==> src/rtl/clock_meter_pkg.sv <==
// Shared types and defaults for the clock period meter slice.
// Holds the measurement FSM state encoding and the default counter width.
package clock_meter_pkg;

  localparam int DEFAULT_WIDTH = 32;

  typedef enum logic [0:0] {
    ARM     = 1'b0,
    MEASURE = 1'b1
  } state_t;

endpackage

==> src/rtl/sync_rise_detect.sv <==
// Brings an asynchronous slow signal into the clock_in domain and flags its rising edges.
// sig_s is the synchronized level; rise is a one-cycle strobe derived purely from flops.
module sync_rise_detect #(
  parameter int SYNC_STAGES = 2
) (
  input  logic clock_in,
  input  logic reset,
  input  logic sig_in,
  output logic sig_s,
  output logic rise
);

  logic [SYNC_STAGES-1:0] sync_reg;
  logic                   sig_d_reg;

  always_ff @(posedge clock_in) begin
    if (reset) begin
      sync_reg  <= '0;
      sig_d_reg <= 1'b0;
    end else begin
      sync_reg  <= {sync_reg[SYNC_STAGES-2:0], sig_in};
      sig_d_reg <= sync_reg[SYNC_STAGES-1];
    end
  end

  assign sig_s = sync_reg[SYNC_STAGES-1];
  assign rise  = sig_s & ~sig_d_reg;

endmodule

==> src/rtl/clock_period_meter.sv <==
// Measures period and high time of a slow signal in clock_in cycles.
// The first rise after reset or timeout only arms the meter; each later rise publishes a result.
module clock_period_meter
  import clock_meter_pkg::*;
#(
  parameter int WIDTH       = DEFAULT_WIDTH,
  parameter int SYNC_STAGES = 2
) (
  input  logic             clock_in,
  input  logic             reset,
  input  logic             sig_in,
  input  logic [WIDTH-1:0] timeout_limit,
  output logic [WIDTH-1:0] period_count,
  output logic [WIDTH-1:0] high_count,
  output logic             meas_valid,
  output logic             timeout
);

  localparam logic [WIDTH-1:0] CNT_ONE = WIDTH'(1);
  localparam logic [WIDTH-1:0] CNT_MAX = '1;

  state_t           state_reg;
  logic [WIDTH-1:0] cnt_reg;
  logic [WIDTH-1:0] hcnt_reg;
  logic [WIDTH-1:0] cnt_next;
  logic [WIDTH-1:0] hcnt_next;
  logic             sig_s;
  logic             rise;
  logic             timeout_hit;

  sync_rise_detect #(
    .SYNC_STAGES(SYNC_STAGES)
  ) u_sync (
    .clock_in(clock_in),
    .reset   (reset),
    .sig_in  (sig_in),
    .sig_s   (sig_s),
    .rise    (rise)
  );

  // Counters saturate so a stalled signal never wraps into a plausible short period.
  assign cnt_next    = (cnt_reg == CNT_MAX) ? cnt_reg : cnt_reg + CNT_ONE;
  assign hcnt_next   = (hcnt_reg == CNT_MAX) ? hcnt_reg : hcnt_reg + CNT_ONE;
  assign timeout_hit = (timeout_limit != '0) && (cnt_reg == timeout_limit) && !rise;

  always_ff @(posedge clock_in) begin
    if (reset) begin
      state_reg    <= ARM;
      cnt_reg      <= '0;
      hcnt_reg     <= '0;
      period_count <= '0;
      high_count   <= '0;
      meas_valid   <= 1'b0;
      timeout      <= 1'b0;
    end else begin
      meas_valid <= 1'b0;
      if (rise) begin
        // A rise always wins over a coincident timeout compare.
        state_reg <= MEASURE;
        cnt_reg   <= CNT_ONE;
        hcnt_reg  <= CNT_ONE;
        if (state_reg == MEASURE) begin
          period_count <= cnt_reg;
          high_count   <= hcnt_reg;
          meas_valid   <= 1'b1;
          timeout      <= 1'b0;
        end
      end else if (timeout_hit) begin
        state_reg <= ARM;
        cnt_reg   <= '0;
        hcnt_reg  <= '0;
        timeout   <= 1'b1;
      end else begin
        // In ARM the count keeps running so a dead input still times out.
        cnt_reg <= cnt_next;
        if (state_reg == MEASURE && sig_s) begin
          hcnt_reg <= hcnt_next;
        end
      end
    end
  end

endmodule
==> config.mk <==
export PLATFORM = asap7
export DESIGN_NAME = clock_period_meter
export DESIGN_NICKNAME = d
export VERILOG_FILES = /design/src/rtl/clock_meter_pkg.sv /design/src/rtl/sync_rise_detect.sv /design/src/rtl/clock_period_meter.sv
export SDC_FILE = /design/constraint.sdc
export NUM_CORES = 1
export LEC_CHECK = 0
export ABC_CLOCK_PERIOD_IN_PS = 560
export BUFFER_PORTS_ARGS = -buffer_cell BUFx2_ASAP7_75t_R
export CAP_MARGIN = 20
export CORE_AREA = 2 2 15.6 14.4
export CORNER = BC
export DETAILED_ROUTE_END_ITERATION = 8
export DIE_AREA = 0 0 17.6 16.4
export PLACE_DENSITY = 0.76
export SYNTH_ARGS = -nofsm -noshare
export SYNTH_HDL_FRONTEND = slang
export SYNTH_SLANG_ARGS = --single-unit
==> constraint.sdc <==
# times in ps, capacitances in fF
create_clock -name clock_in -period 560 [get_ports clock_in]
set_clock_uncertainty 10 [all_clocks]
set_input_delay 56 -clock clock_in [delete_from_list [all_inputs] [get_ports clock_in]]
set_output_delay 56 -clock clock_in [all_outputs]
set_load 2 [all_outputs]
==> asap7_excerpts/config.mk <==
# From asap7/config.mk (excerpt)
# The design's config.mk overrides what is set with ?=.
export DONT_USE_CELLS          = *x1p*_ASAP7* *xp*_ASAP7*
export DONT_USE_CELLS          += SDF* ICG*
export IO_PLACER_H             ?= M4
export IO_PLACER_V             ?= M5
export PLACE_DENSITY ?= 0.60
export MIN_ROUTING_LAYER       ?= M2
export MIN_CLK_ROUTING_LAYER   ?= M4
export MAX_ROUTING_LAYER       ?= M7
==> asap7_excerpts/tech.lef <==
# From asap7/lef/asap7_tech_1x_201209.lef (excerpt)
LAYER M1
  TYPE ROUTING ;
  DIRECTION VERTICAL ;
  PITCH 0.036 ;
  WIDTH 0.018 ;
END M1
LAYER M2
  TYPE ROUTING ;
  DIRECTION HORIZONTAL ;
  WIDTH 0.018 ;
  PITCH 0.045 0.036 ;
END M2
LAYER M3
  TYPE ROUTING ;
  DIRECTION VERTICAL ;
  PITCH 0.036 ;
  WIDTH 0.018 ;
END M3
LAYER M4
  TYPE ROUTING ;
  DIRECTION HORIZONTAL ;
  PITCH 0.048 ;
  WIDTH 0.024 ;
END M4
LAYER M5
  TYPE ROUTING ;
  DIRECTION VERTICAL ;
  PITCH 0.048 ;
  WIDTH 0.024 ;
END M5
LAYER M6
  TYPE ROUTING ;
  DIRECTION HORIZONTAL ;
  PITCH 0.064 ;
  WIDTH 0.032 ;
END M6
LAYER M7
  TYPE ROUTING ;
  DIRECTION VERTICAL ;
  PITCH 0.064 ;
  WIDTH 0.032 ;
  TYPE ROUTING ;
  DIRECTION VERTICAL ;
END M7
# From asap7/lef/asap7sc7p5t_28_R_1x_220121a.lef (excerpt)
SITE asap7sc7p5t
  CLASS CORE ;
  SIZE 0.054 BY 0.270 ;
END asap7sc7p5t
==> asap7_excerpts/setRC.tcl <==
# From asap7/setRC.tcl (excerpt)
# Resistance in kohm and capacitance in fF, per um of wire. Final timing uses extracted values instead.
set_layer_rc -layer M2 -resistance 4.62311E-02 -capacitance 1.84542E-01
set_layer_rc -layer M3 -resistance 3.63251E-02 -capacitance 1.53955E-01
set_layer_rc -layer M4 -resistance 2.03083E-02 -capacitance 1.89434E-01
set_layer_rc -layer M5 -resistance 1.93005E-02 -capacitance 1.71593E-01
set_layer_rc -layer M6 -resistance 1.18619E-02 -capacitance 1.76146E-01
set_layer_rc -layer M7 -resistance 1.25311E-02 -capacitance 1.47030E-01
set_wire_rc -signal -resistance 3.23151E-02 -capacitance 1.73323E-01
set_wire_rc -clock -resistance 5.13971E-02 -capacitance 1.44549E-01
==> asap7_excerpts/cells.lib <==
/* Parts of the Liberty data used for synthesis and timing (excerpt, values as in the source). It
   holds, for a selection of cell families, the type with the most total area after synthesis (run
   1). Some cells of the worst setup path after synthesis (run 1) are included. Delay tables are
   given for some arcs of that path, cut to the rows and columns near its slews and loads. All files
   have the units and conditions of the first. Everything else is left out. */
/* asap7/lib/NLDM/asap7sc7p5t_OA_RVT_FF_nldm_211120.lib.gz */
library (asap7sc7p5t_OA_RVT_FF_nldm_211120) {
  delay_model : table_lookup;
  capacitive_load_unit (1,ff);
  leakage_power_unit : "1pW";
  time_unit : "1ps";
  voltage_unit : "1V";
  input_threshold_pct_fall : 50;
  input_threshold_pct_rise : 50;
  nom_temperature : 0;
  nom_voltage : 0.77;
  output_threshold_pct_fall : 50;
  output_threshold_pct_rise : 50;
  slew_lower_threshold_pct_fall : 10;
  slew_lower_threshold_pct_rise : 10;
  slew_upper_threshold_pct_fall : 90;
  slew_upper_threshold_pct_rise : 90;
  operating_conditions (PVT_0P77V_0C) {
    process : 1;
    temperature : 0;
    voltage : 0.77;
  }
  cell (OAI22x1_ASAP7_75t_R) {
    area : 0.1458;
    leakage_power () {
      value : 120.078;
    }
    pin (Y) {
      direction : output;
      function : "(!A1 * !A2) + (!B1 * !B2)";
    }
    pin (A1) {
      direction : input;
      capacitance : 1.19764;
      rise_capacitance : 1.18129;
      fall_capacitance : 1.19764;
    }
    pin (A2) {
      direction : input;
      capacitance : 1.33519;
      rise_capacitance : 1.33519;
      fall_capacitance : 1.33423;
    }
    pin (B1) {
      direction : input;
      capacitance : 1.10439;
      rise_capacitance : 1.10301;
      fall_capacitance : 1.10439;
    }
    pin (B2) {
      direction : input;
      capacitance : 1.24926;
      rise_capacitance : 1.24926;
      fall_capacitance : 1.23281;
    }
  }
}
/* asap7/lib/NLDM/asap7sc7p5t_SIMPLE_RVT_FF_nldm_211120.lib.gz */
library (asap7sc7p5t_SIMPLE_RVT_FF_nldm_250407) {
  lu_table_template (delay_template_7x7) {
    variable_1 : input_net_transition;
    variable_2 : total_output_net_capacitance;
  }
  cell (AND2x2_ASAP7_75t_R) {
    area : 0.08748;
    pin (Y) {
      direction : output;
      function : "(A * B)";
      timing () {
        related_pin : "B";
        timing_sense : positive_unate;
        timing_type : combinational;
        cell_rise (delay_template_7x7) {
          index_1 ("5, 10, 20");
          index_2 ("1.44, 2.88, 5.76");
          values ( \
            "14.5526, 17.064, 21.3821", \
            "16.0074, 18.5079, 22.8394", \
            "18.674, 21.1732, 25.5252" \
          );
        }
      }
    }
    pin (A) {
      direction : input;
      capacitance : 0.565527;
      rise_capacitance : 0.565527;
      fall_capacitance : 0.554236;
    }
    pin (B) {
      direction : input;
      capacitance : 0.577011;
      rise_capacitance : 0.576139;
      fall_capacitance : 0.577011;
    }
  }
  cell (OR4x2_ASAP7_75t_R) {
    area : 0.11664;
    pin (Y) {
      direction : output;
      function : "(A) + (B) + (C) + (D)";
      timing () {
        related_pin : "C";
        timing_sense : positive_unate;
        timing_type : combinational;
        cell_fall (delay_template_7x7) {
          index_1 ("20, 40");
          index_2 ("2.88, 5.76");
          values ( \
            "37.0467, 42.2917", \
            "40.4303, 45.6838" \
          );
        }
      }
    }
    pin (A) {
      direction : input;
      capacitance : 0.656953;
      rise_capacitance : 0.656953;
      fall_capacitance : 0.655805;
    }
    pin (B) {
      direction : input;
      capacitance : 0.61397;
      rise_capacitance : 0.602273;
      fall_capacitance : 0.61397;
    }
    pin (C) {
      direction : input;
      capacitance : 0.611683;
      rise_capacitance : 0.599487;
      fall_capacitance : 0.611683;
    }
    pin (D) {
      direction : input;
      capacitance : 0.629715;
      rise_capacitance : 0.616013;
      fall_capacitance : 0.629715;
    }
  }
  cell (XOR2x2_ASAP7_75t_R) {
    area : 0.16038;
    cell_leakage_power : 157.72;
    leakage_power () {
      value : 157.72;
    }
    pin (Y) {
      direction : output;
      function : "(A * !B) + (!A * B)";
      timing () {
        related_pin : "B";
        timing_sense : non_unate;
        timing_type : combinational;
        cell_rise (delay_template_7x7) {
          index_1 ("10, 20, 40, 80");
          index_2 ("1.44, 2.88");
          values ( \
            "25.3921, 28.0178", \
            "28.3523, 30.9757", \
            "32.7811, 35.3928", \
            "39.2371, 41.8523" \
          );
        }
      }
    }
    pin (A) {
      direction : input;
      capacitance : 0.995826;
      rise_capacitance : 0.918719;
      fall_capacitance : 0.995826;
    }
    pin (B) {
      direction : input;
      capacitance : 1.08174;
      rise_capacitance : 1.08174;
      fall_capacitance : 1.0752;
    }
  }
}
/* asap7/lib/NLDM/asap7sc7p5t_SEQ_RVT_FF_nldm_220123.lib */
library (asap7sc7p5t_SEQ_RVT_FF_nldm_220123) {
  lu_table_template (delay_template_7x7) {
    variable_1 : input_net_transition;
    variable_2 : total_output_net_capacitance;
  }
  cell (DFFHQNx1_ASAP7_75t_R) {
    area : 0.2916;
    leakage_power () {
      value : 150.698;
    }
    pin (QN) {
      direction : output;
      function : "IQN";
      timing () {
        related_pin : "CLK";
        timing_sense : non_unate;
        timing_type : rising_edge;
        cell_fall (delay_template_7x7) {
          index_1 ("5, 10");
          index_2 ("2.88, 5.76, 11.52");
          values ( \
            "41.5655, 50.4255, 65.2031", \
            "43.095, 51.954, 66.7169" \
          );
        }
      }
    }
    pin (CLK) {
      direction : input;
      capacitance : 0.52201;
      rise_capacitance : 0.517449;
      fall_capacitance : 0.52201;
    }
    pin (D) {
      direction : input;
      capacitance : 0.62135;
      rise_capacitance : 0.62135;
      fall_capacitance : 0.619256;
    }
    ff (IQN,IQNN) {
      clocked_on : "CLK";
      next_state : "!D";
    }
  }
}
---- The excerpt's cells in the synthesized netlist (run 1) ----
instances and area
  library cell                   count  area (um^2)
  DFFHQNx1                       134    39.074
  OAI22x1                        65     9.477
  XOR2x2                         45     7.217
  AND2x2                         21     1.837
  OR4x2                          1      0.117
  types not in the excerpt (31)  354    31.347
  all cells                      620    89.069

---- Worst setup path after synthesis (run 1), arc by arc ----
No wires, ideal clock.
launch
  kind .................................... register -> register
  clock arrival at the launching flip-flop .. 0.0 ps
arc by arc
  library cell  pins       edge in and out  input transition (ps)  load capacitance (fF)  arc delay (ps)
  DFFHQNx1      CLK -> QN  rise -> fall     0.0                    3.97                   43.4
  OR5x1         D -> Y     fall -> fall     29.9                   3.59                   45.4
  OR3x2         B -> Y     fall -> fall     26.1                   5.44                   35.6
  OR4x2         C -> Y     fall -> fall     20.5                   4.67                   40.4
  OR4x1         B -> Y     fall -> fall     20.7                   2.76                   34.1
  XOR2x2        B -> Y     fall -> rise     20.1                   0.58                   26.8
  AND2x2        B -> Y     rise -> rise     6.8                    0.62                   13.6
end of the path
  data arrival time ....................... 239.4 ps
  data required time ...................... 535.0 ps
  path slack .............................. 295.6 ps

==> out/summary.txt, run 1 <==
Final hold viol count = 0
Final ANT Viol Nets = 0
Post-Syn Area = 89.1 µm²
Dpl cells = 768
DRT Pass-1 Iters = 4
Internal power = 692 µW
Switching Share = 21.1%
Dpl cell area = 95.7 µm²
Crit path launch = cnt_reg[30]
#FFs+latches synth = 134
Skew-Pair Late Insertion Delay = 62 ps
Worst-Margin Slew = 193 ps
DR vias = 5952
CP top delay family = simple AND/OR/NAND/NOR gates
Vias per cell = 7.42
Drt first-iter violations = 124
Root buffer cell = BUFx4
Post-synthesis cell count = 620
Post-synth top cells = DFFHQNx1, INVx1, OAI22x1
Crit-path slowest cell = DFFHQNx1
Min-Delay Startpoint = sig_in
# IOs = 101
Top-count cell post-synth = DFFHQNx1
Post-Route WL = 1790 µm
M2 WL = 690 µm
Row count = 45
Final min period = 340 ps
Sequential fraction of design power = 41.7%
Worst stage delay on the critical path = 60 ps
Setup TNS = 0 ps
Required @ worst endpoint = 609 ps
H-tree depth = 4
Layout Cells excl Fill = 802
Clk sinks = 134
WHS = 9.58 ps
Synth Warn # = 1
M4 WL = 180 µm
Dominant cell type by area after synthesis = DFFHQNx1
Area Overhead vs Synth = 15.5%
Unrepaired setup endpoints after global routing = false
Max-cap viol count = 0
Total CTS buffers = 17
CTS tree = built
Worst Path Buf+Inv = 1
Ranking of synthesized cells by area = DFFHQNx1, OAI22x1, XOR2x2
Ys flop type = DFFHQNx1
Nets = 734
Seq/Total Area, Yosys = 43.9%
Top cell type's share of synthesized area = 43.9%
Die X-Extent = 17.6 µm
Final core utilization = 62.7%
Largest net degree at the start of global routing = 51
Share of layout cells above drive strength 1 = 33.1%
Syn nets = 655
Placer Congestion = 0.573
Top layer in use = M5
PortBufs = 100
Post_cts resized = 0
Final Setup Violations = 0
Final instance area = 103 µm²
Vias in the first global route = 5659
DR WL M3 = 852 µm
Die area = 289 µm²
Netlist cell types = 36
DRC = 0
Sw Pwr = 185 µW
GRT Util Overall = 7.46%
Worst vdd ir = 0.00275 V
CP most frequent cell = AND4x1
Run status = completed
Detailed Place HPWL = 1350 µm
Global route overflow = 0
Initial core utilization = 54.3%
R2R Setup Slk = 220 ps
R2R cell count = 7
Power share of the clock group = 54.2%
Max Transition Viols Final = 0
Place WS = 218 ps
Die Span Y = 16.4 µm
Clk buf depth = 2
Final worst slack = 220 ps
Fin crit share = 60.6%
Avg Synthesized Cell Area = 0.144 µm²
Core ar. = 164 µm²
CP endpoint kind = register
Combinational fraction of design power = 4.1%
Startpoint types = register
R2R Path End = cnt_reg[14]
CTS clk-pin slew, worst paths = 11 ps
Hold Crit Class = primary input to register
Post-synth ARST share = 0%
Hold Path Depth = 3
Antenna diodes = 0
Hold endpoint = u_sync.sync_reg[0]
Reg2reg start = cnt_reg[30]
Worst-path cell chain = XOR2x2, AND4x1, AND5x1, AND4x1, NOR2x1, BUFx3, OA211x2
LEAKAGE = 61.4 nW
Worst Setup Path Type = register to register
Average wire per cell in the routed design = 2.23 µm
Worst EP arrival = 388 ps
Critical Path Fanout Max = 36
Pwr per Cell Area = 8520 nW/µm²
Slew HR = 39.7%
Maximum clock rate = 2950 MHz
Power Total = 876 µW
First-pass GRT wire length = 2810 µm
[worst max-delay path by stage]
stage	end	depth (start not counted)
floorplan	hcnt_reg[30]	6
global placement	cnt_reg[14]	8
detailed placement	cnt_reg[14]	8
CTS	cnt_reg[19]	7
global route	cnt_reg[19]	7
finish	cnt_reg[14]	7
[kinds of logic after synthesis]
family / after synthesis / synth area share, %
and+or+nand+nor: 197 / 21.7
DFF: 134 / 43.9
buffers and inverters: 126 / 8.05
AOI/OAI and AO/OA: 114 / 17.5
xor gates and xnor gates: 49 / 8.84
[power groups by stage]
stage	Clock (mW)	Sequential, mW	Combinational (mW)
4_1_cts	0.478	0.366	0.0359
3_5_place_dp	0	0.377	0.0354
2_1_floorplan	0	0.375	0.0286
3_3_place_gp	0	0.377	0.0351
5_1_grt	0.489	0.365	0.0371
6_report	0.475	0.366	0.0360
[metal layers]
| metal | global-route usage [%] | up-vias |
|---|---|---|
| M7 | 0 | - |
| M4 | 3.37 | 68 |
| M6 | 0 | 0 |
| M1 | - | 2332 |
| M2 | 16.3 | 3181 |
| M3 | 14.5 | 371 |
| M5 | 2.34 | 0 |
[layout make-up]
type	count	area, µm²
clock inverters	7	1.11
flip-flops and latches	134	39.1
fillers	787	61.1
multi-input cells	360	42.8
clock buffers	25	5.93
repair buffers	105	7.76
inverters	81	3.54
well taps	90	2.62
[repair_timing]
| item | in CTS | in global routing |
|---|---|---|
| hold buffers | 2 | 0 |
| setup endpoints to repair | 0 | 0 |
| setup buffers | 0 | 0 |
| endpoints found under the hold margin | 4 | 0 |
[layout by cell type, fill, tap and decap left out, types with 2 or more instances in the layout]
master,count
AND2x2,21
AND3x1,31
AND4x1,14
AND5x1,5
AO21x1,4
AO32x1,2
AOI211x1,4
AOI221x1,2
BUFx10,16
BUFx12,3
BUFx2,102
BUFx24,4
BUFx3,2
CKINVDCx5p33,2
DFFHQNx1,134
INVx1,81
INVx3,2
INVx5,2
NAND2x1,18
NOR2x1,8
NOR3x1,8
OA211x2,8
OA21x2,2
OA22x2,3
OAI21x1,20
OAI22x1,65
OR2x2,11
OR3x1,30
OR3x2,4
OR4x1,29
OR5x1,16
XNOR2x2,3
XOR2x2,45
[worst reg2reg max path: stages (launching register included)]
cell,delay (ps)
DFFHQNx1,60
XOR2x2,35
AND4x1,22
AND5x1,27
AND4x1,32
NOR2x1,45
BUFx3,54
OA211x2,53
Power figures use the tool's default switching activity.
==> inputs of run 2 (changes only) <==
ABC_CLOCK_PERIOD_IN_PS = 330   (was 560)
clock period = 330 ps   (was 560 ps; I/O delays follow)
==> out/summary.txt, run 2 (same netlist as run 1, synthesis figures left out) <==
Commonest non-fill, non-tap cell in the layout = DFFHQNx1 (unchanged)
Clk buf depth = 2 (unchanged)
Worst EP arrival = 325 ps (was 388 ps)
Clk sinks = 134 (unchanged)
Slew HR = 48.8% (was 39.7%)
CP endpoint kind = register (unchanged)
Pwr per Cell Area = 13200 nW/µm² (was 8520 nW/µm²)
Maximum clock rate = 3550 MHz (was 2950 MHz)
Final worst slack = 48.7 ps (was 220 ps)
Required @ worst endpoint = 374 ps (was 609 ps)
CTS tree = built (unchanged)
Critical Path Fanout Max = 11 (was 36)
Detailed Place HPWL = 1360 µm (was 1350 µm)
Post-Route WL = 1780 µm (was 1790 µm)
DRC = 0 (unchanged)
Setup bufs post-CTS = 0 (unchanged)
CTS clk-pin slew, worst paths = 12 ps (was 11 ps)
Worst-Margin Slew = 164 ps (was 193 ps)
Die area = 289 µm² (unchanged)
Antenna diodes = 0 (unchanged)
Most frequent cells in the layout = DFFHQNx1, BUFx2, INVx1, OAI22x1, XOR2x2 (unchanged)
Core ar. = 164 µm² (unchanged)
First-pass GRT wire length = 2850 µm (was 2810 µm)
Placer Congestion = 0.567 (was 0.573)
# IOs = 101 (unchanged)
Root buffer cell = BUFx4 (unchanged)
Vias per cell = 7.35 (was 7.42)
Unrepaired setup endpoints after global routing = false (unchanged)
Setup TNS = 0 ps (unchanged)
Die X-Extent = 17.6 µm (unchanged)
Hold Crit Class = primary input to register (unchanged)
Average wire per cell in the routed design = 2.18 µm (was 2.23 µm)
GRT Util Overall = 7.60% (was 7.46%)
Total CTS buffers = 17 (unchanged)
R2R Setup Slk = 49 ps (was 220 ps)
Crit path launch = cnt_reg[26] (was cnt_reg[30])
Initial core utilization = 54.3% (unchanged)
Hold Path Depth = 5 (was 3)
Vias in the first global route = 5615 (was 5659)
Worst Setup Path Type = register to register (unchanged)
Critical Path Sink = cnt_reg[9] (was cnt_reg[14])
H-tree depth = 4 (unchanged)
WHS = 8.23 ps (was 9.58 ps)
Max-cap viol count = 0 (unchanged)
Startpoint types = register (unchanged)
Final instance area = 103 µm² (about the same)
Final core utilization = 62.5% (was 62.7%)
Area Overhead vs Synth = 15.2% (was 15.5%)
Nets = 747 (was 734)
Largest net degree at the start of global routing = 39 (was 51)
Drt first-iter violations = 167 (was 124)
Worst vdd ir = 0.00436 V (was 0.00275 V)
DRT Pass-1 Iters = 4 (unchanged)
Skew-Pair Late Insertion Delay = 64 ps (was 62 ps)
Final Setup Violations = 0 (unchanged)
Final min period = 281 ps (was 340 ps)
R2R Path End = cnt_reg[9] (was cnt_reg[14])
LEAKAGE = 61.4 nW (about the same)
Number of fill cells = 827 (was 787)
R2R cell count = 6 (was 7)
Final ANT Viol Nets = 0 (unchanged)
Row count = 45 (unchanged)
Final hold viol count = 0 (unchanged)
Max Transition Viols Final = 0 (unchanged)
Run status = completed (unchanged)
PortBufs = 100 (unchanged)
Share of layout cells above drive strength 1 = 34.3% (was 33.1%)
Reg2reg start = cnt_reg[26] (was cnt_reg[30])
Place WS = 48.0 ps (was 218 ps)
DR vias = 5991 (was 5952)
Fin crit share = 85.3% (was 60.6%)
Die Span Y = 16.4 µm (unchanged)
Global route overflow = 0 (unchanged)
Dpl cell area = 96.4 µm² (was 95.7 µm²)
run 2: cell count changes in the layout (fill, tap and decap cells not counted), sizes merged:
cell,change
BUF,+9
CKINVDC,-1
INV,+5
run 2: report_power, final:
| part | internal (mW) | total [mW] | switching [mW] |
|---|---|---|---|
| sequential | 0.616 | 0.620 | 0.00416 |
| combinational | 0.0290 | 0.0635 | 0.0345 |
| clock | 0.397 | 0.674 | 0.277 |
| total | 1.04 | 1.36 | 0.316 |
run 2: worst min path at each step:
stage / startpoint / endpoint
final: sig_in / u_sync.sync_reg[0]
after global routing: sig_in / u_sync.sync_reg[0]
after CTS: sig_in / u_sync.sync_reg[0]
after detailed placement: u_sync.sync_reg[0] / u_sync.sync_reg[1]
after global placement: u_sync.sync_reg[0] / u_sync.sync_reg[1]
after floorplan: u_sync.sync_reg[0] / u_sync.sync_reg[1]
run 2: layout make-up:
type	count	area, µm²	area share [%]
clock buffers	21	4.39	4.28
clock inverters	11	1.24	1.21
inverters	81	3.54	3.45
multi-input cells	360	42.8	41.8
flip-flops and latches	134	39.1	38.1
well taps	90	2.62	2.56
repair buffers	118	8.88	8.66
run 2: per-stage QoR:
step           std cells  total power [mW]
2_1_floorplan        620             0.685
3_3_place_gp         776             0.700
3_5_place_dp         776             0.701
4_1_cts              815              1.36
5_1_grt              815              1.39
6_report             815              1.36
run 2: worst max-delay path, stage by stage, from the launching register on:
cell      delay [ps]
DFFHQNx1          53
OR5x1             48
OR5x1             46
NOR3x1            36
OR5x1             35
XOR2x2            27
AND2x2            14
run 2: repair_timing:
action | in CTS | in global routing
hold endpoints to repair | 7 | 0
gates resized for setup | 0 | 0
hold buffers | 7 | 0
run 2: layer usage:
layer  global-route usage [%]  vias to the layer above  wire (µm)
M2                       16.9                     3192        676
M5                       2.29                        0         72
M6                          0                        0          0
M3                       14.0                      354        814
M7                          0                        -          0
M1                          -                     2359          -
M4                       4.10                       86        213
==> inputs of run 3 (changes only) <==
BUFFER_PORTS_ARGS = -buffer_cell BUFx4_ASAP7_75t_R   (was -buffer_cell BUFx2_ASAP7_75t_R)
PLACE_DENSITY = 0.77   (was 0.76)
==> out/summary.txt, run 3 (same netlist as run 1, synthesis figures left out) <==
Worst vdd ir = 0.00513 V (was 0.00436 V)
DRT Pass-1 Iters = 4 (unchanged)
Dpl cells = 775 (was 776)
Setup bufs post-CTS = 0 (unchanged)
Clk buf depth = 2 (unchanged)
DR WL M3 = 843 µm (was 814 µm)
R2R Setup Slk = 37 ps (was 49 ps)
Share of layout cells above drive strength 1 = 34.0% (was 34.3%)
Pwr per Cell Area = 14000 nW/µm² (was 13200 nW/µm²)
GRT Util Overall = 7.67% (was 7.60%)
Final hold viol count = 0 (unchanged)
Slew HR = 67.5% (was 48.8%)
Unrepaired setup endpoints after global routing = false (unchanged)
CTS tree = built (unchanged)
Root buffer cell = BUFx4 (unchanged)
Initial core utilization = 54.3% (unchanged)
Antenna diodes = 0 (unchanged)
Post-Route WL = 1800 µm (was 1780 µm)
Setup TNS = 0 ps (unchanged)
Drt first-iter violations = 227 (was 167)
DRC = 0 (unchanged)
Max-cap viol count = 0 (unchanged)
Average wire per cell in the routed design = 2.22 µm (was 2.18 µm)
Die area = 289 µm² (unchanged)
Final worst slack = 36.5 ps (was 48.7 ps)
First-pass GRT wire length = 2870 µm (was 2850 µm)
Hold Crit Class = primary input to register (unchanged)
PortBufs = 100 (unchanged)
M2 WL = 685 µm (was 676 µm)
Final min period = 293 ps (was 281 ps)
H-tree depth = 4 (unchanged)
Worst EP arrival = 341 ps (was 325 ps)
WHS = 3.44 ps (was 8.23 ps)
Reg2reg start = cnt_reg[6] (was cnt_reg[26])
Worst-Margin Slew = 104 ps (was 164 ps)
Place WS = 43.9 ps (was 48.0 ps)
# IOs = 101 (unchanged)
CP most frequent cell = AND4x1 (was OR5x1)
Worst Setup Path Type = register to register (unchanged)
Clk sinks = 134 (unchanged)
Final instance area = 106 µm² (was 103 µm²)
Worst stage delay on the critical path = 58 ps (was 53 ps)
Commonest non-fill, non-tap cell in the layout = DFFHQNx1 (unchanged)
Area Overhead vs Synth = 19.4% (was 15.2%)
Nets = 743 (was 747)
Total CTS buffers = 17 (unchanged)
Final Setup Violations = 0 (unchanged)
Most frequent cells in the layout = DFFHQNx1, BUFx4, INVx1, OAI22x1, XOR2x2 (was DFFHQNx1, BUFx2, INVx1, OAI22x1, XOR2x2)
Fin crit share = 88.9% (was 85.3%)
Min-Delay Startpoint = reset (was sig_in)
Dpl cell area = 99.3 µm² (was 96.4 µm²)
Max Transition Viols Final = 0 (unchanged)
Final core utilization = 64.9% (was 62.5%)
Startpoint types = register (unchanged)
Core ar. = 164 µm² (unchanged)
Post_cts resized = 0 (unchanged)
Required @ worst endpoint = 377 ps (was 374 ps)
Maximum clock rate = 3410 MHz (was 3550 MHz)
M4 WL = 200 µm (was 213 µm)
Critical Path Fanout Max = 41 (was 11)
Hold endpoint = hcnt_reg[0] (was u_sync.sync_reg[0])
Crit-path slowest cell = DFFHQNx1 (unchanged)
Worst-path cell chain = XOR2x2, AND4x1, AND4x1, AND4x1, NOR2x1, BUFx3, OA211x2 (was OR5x1, OR5x1, NOR3x1, OR5x1, XOR2x2, AND2x2)
Skew-Pair Late Insertion Delay = 62 ps (was 64 ps)
Post-CTS Hold Fix Bufs = 4 (was 7)
Placer Congestion = 0.612 (was 0.567)
DR vias = 6014 (was 5991)
CTS clk-pin slew, worst paths = 12 ps (about the same)
Final ANT Viol Nets = 0 (unchanged)
Worst Path Buf+Inv = 1 (was 0)
Largest net degree at the start of global routing = 42 (was 39)
CP endpoint kind = register (unchanged)
Row count = 45 (unchanged)
Layout Cells excl Fill = 811 (was 815)
R2R cell count = 7 (was 6)
Power Total = 1.49 mW (was 1.36 mW)
LEAKAGE = 66.2 nW (was 61.4 nW)
R2R Path End = cnt_reg[14] (was cnt_reg[9])
Hold Path Depth = 4 (was 5)
Die Span Y = 16.4 µm (unchanged)
Vias in the first global route = 5653 (was 5615)
CP top delay family = simple AND/OR/NAND/NOR gates (unchanged)
Global route overflow = 0 (unchanged)
Die X-Extent = 17.6 µm (unchanged)
Detailed Place HPWL = 1370 µm (was 1360 µm)
Vias per cell = 7.42 (was 7.35)
Run status = completed (unchanged)
run 3: cell types whose count changed in the layout (fill, tap and decap cells not counted), moves of 2 or more:
cell,delta
BUFx12,+4
BUFx2,-102
BUFx24,+2
BUFx3,-2
BUFx4,+100
INVx5,-5
run 3: how the worst max path moves through the flow:
| stage | slack [ps] | endpoint | cells after the start | start |
|---|---|---|---|---|
| floorplan | 66 | hcnt_reg[30] | 6 | hcnt_reg[3] |
| global placement | 46 | cnt_reg[9] | 6 | cnt_reg[26] |
| detailed placement | 44 | cnt_reg[9] | 6 | cnt_reg[26] |
| CTS | 49 | cnt_reg[9] | 6 | cnt_reg[26] |
| global route | 32 | cnt_reg[14] | 7 | cnt_reg[9] |
| finish | 37 | cnt_reg[14] | 7 | cnt_reg[6] |
run 3: per-layer routing:
metal | up-vias | global-route usage, % | share of wire, %
M1 | 2349 | - | -
M3 | 398 | 14.5 | 47
M5 | 0 | 2.51 | 3.8
M2 | 3193 | 17.1 | 38
M4 | 74 | 3.34 | 11
M6 | 0 | 0 | 0
M7 | - | 0 | 0
run 3: report_power, final:
group	internal [mW]	total, mW	switching (mW)
clock	0.540	0.799	0.259
combinational	0.0338	0.0684	0.0347
sequential	0.616	0.620	0.00400
run 3: layout make-up:
cell class                      instances  area, µm²
Fill cell                             763       57.6
Multi-Input combinational cell        360       42.8
Sequential cell                       134       39.1
Timing Repair Buffer                  114       11.5
Clock buffer                           27       6.15
Inverter                               81       3.54
Tap cell                               90       2.62
Clock inverter                          5      0.612
run 3: worst reg2reg max path, stage delays in order, from the launching register on:
cell and delay, ps:
DFFHQNx1 58, XOR2x2 34, AND4x1 22, AND4x1 22, AND4x1 31, NOR2x1 13, BUFx3 32, OA211x2 66
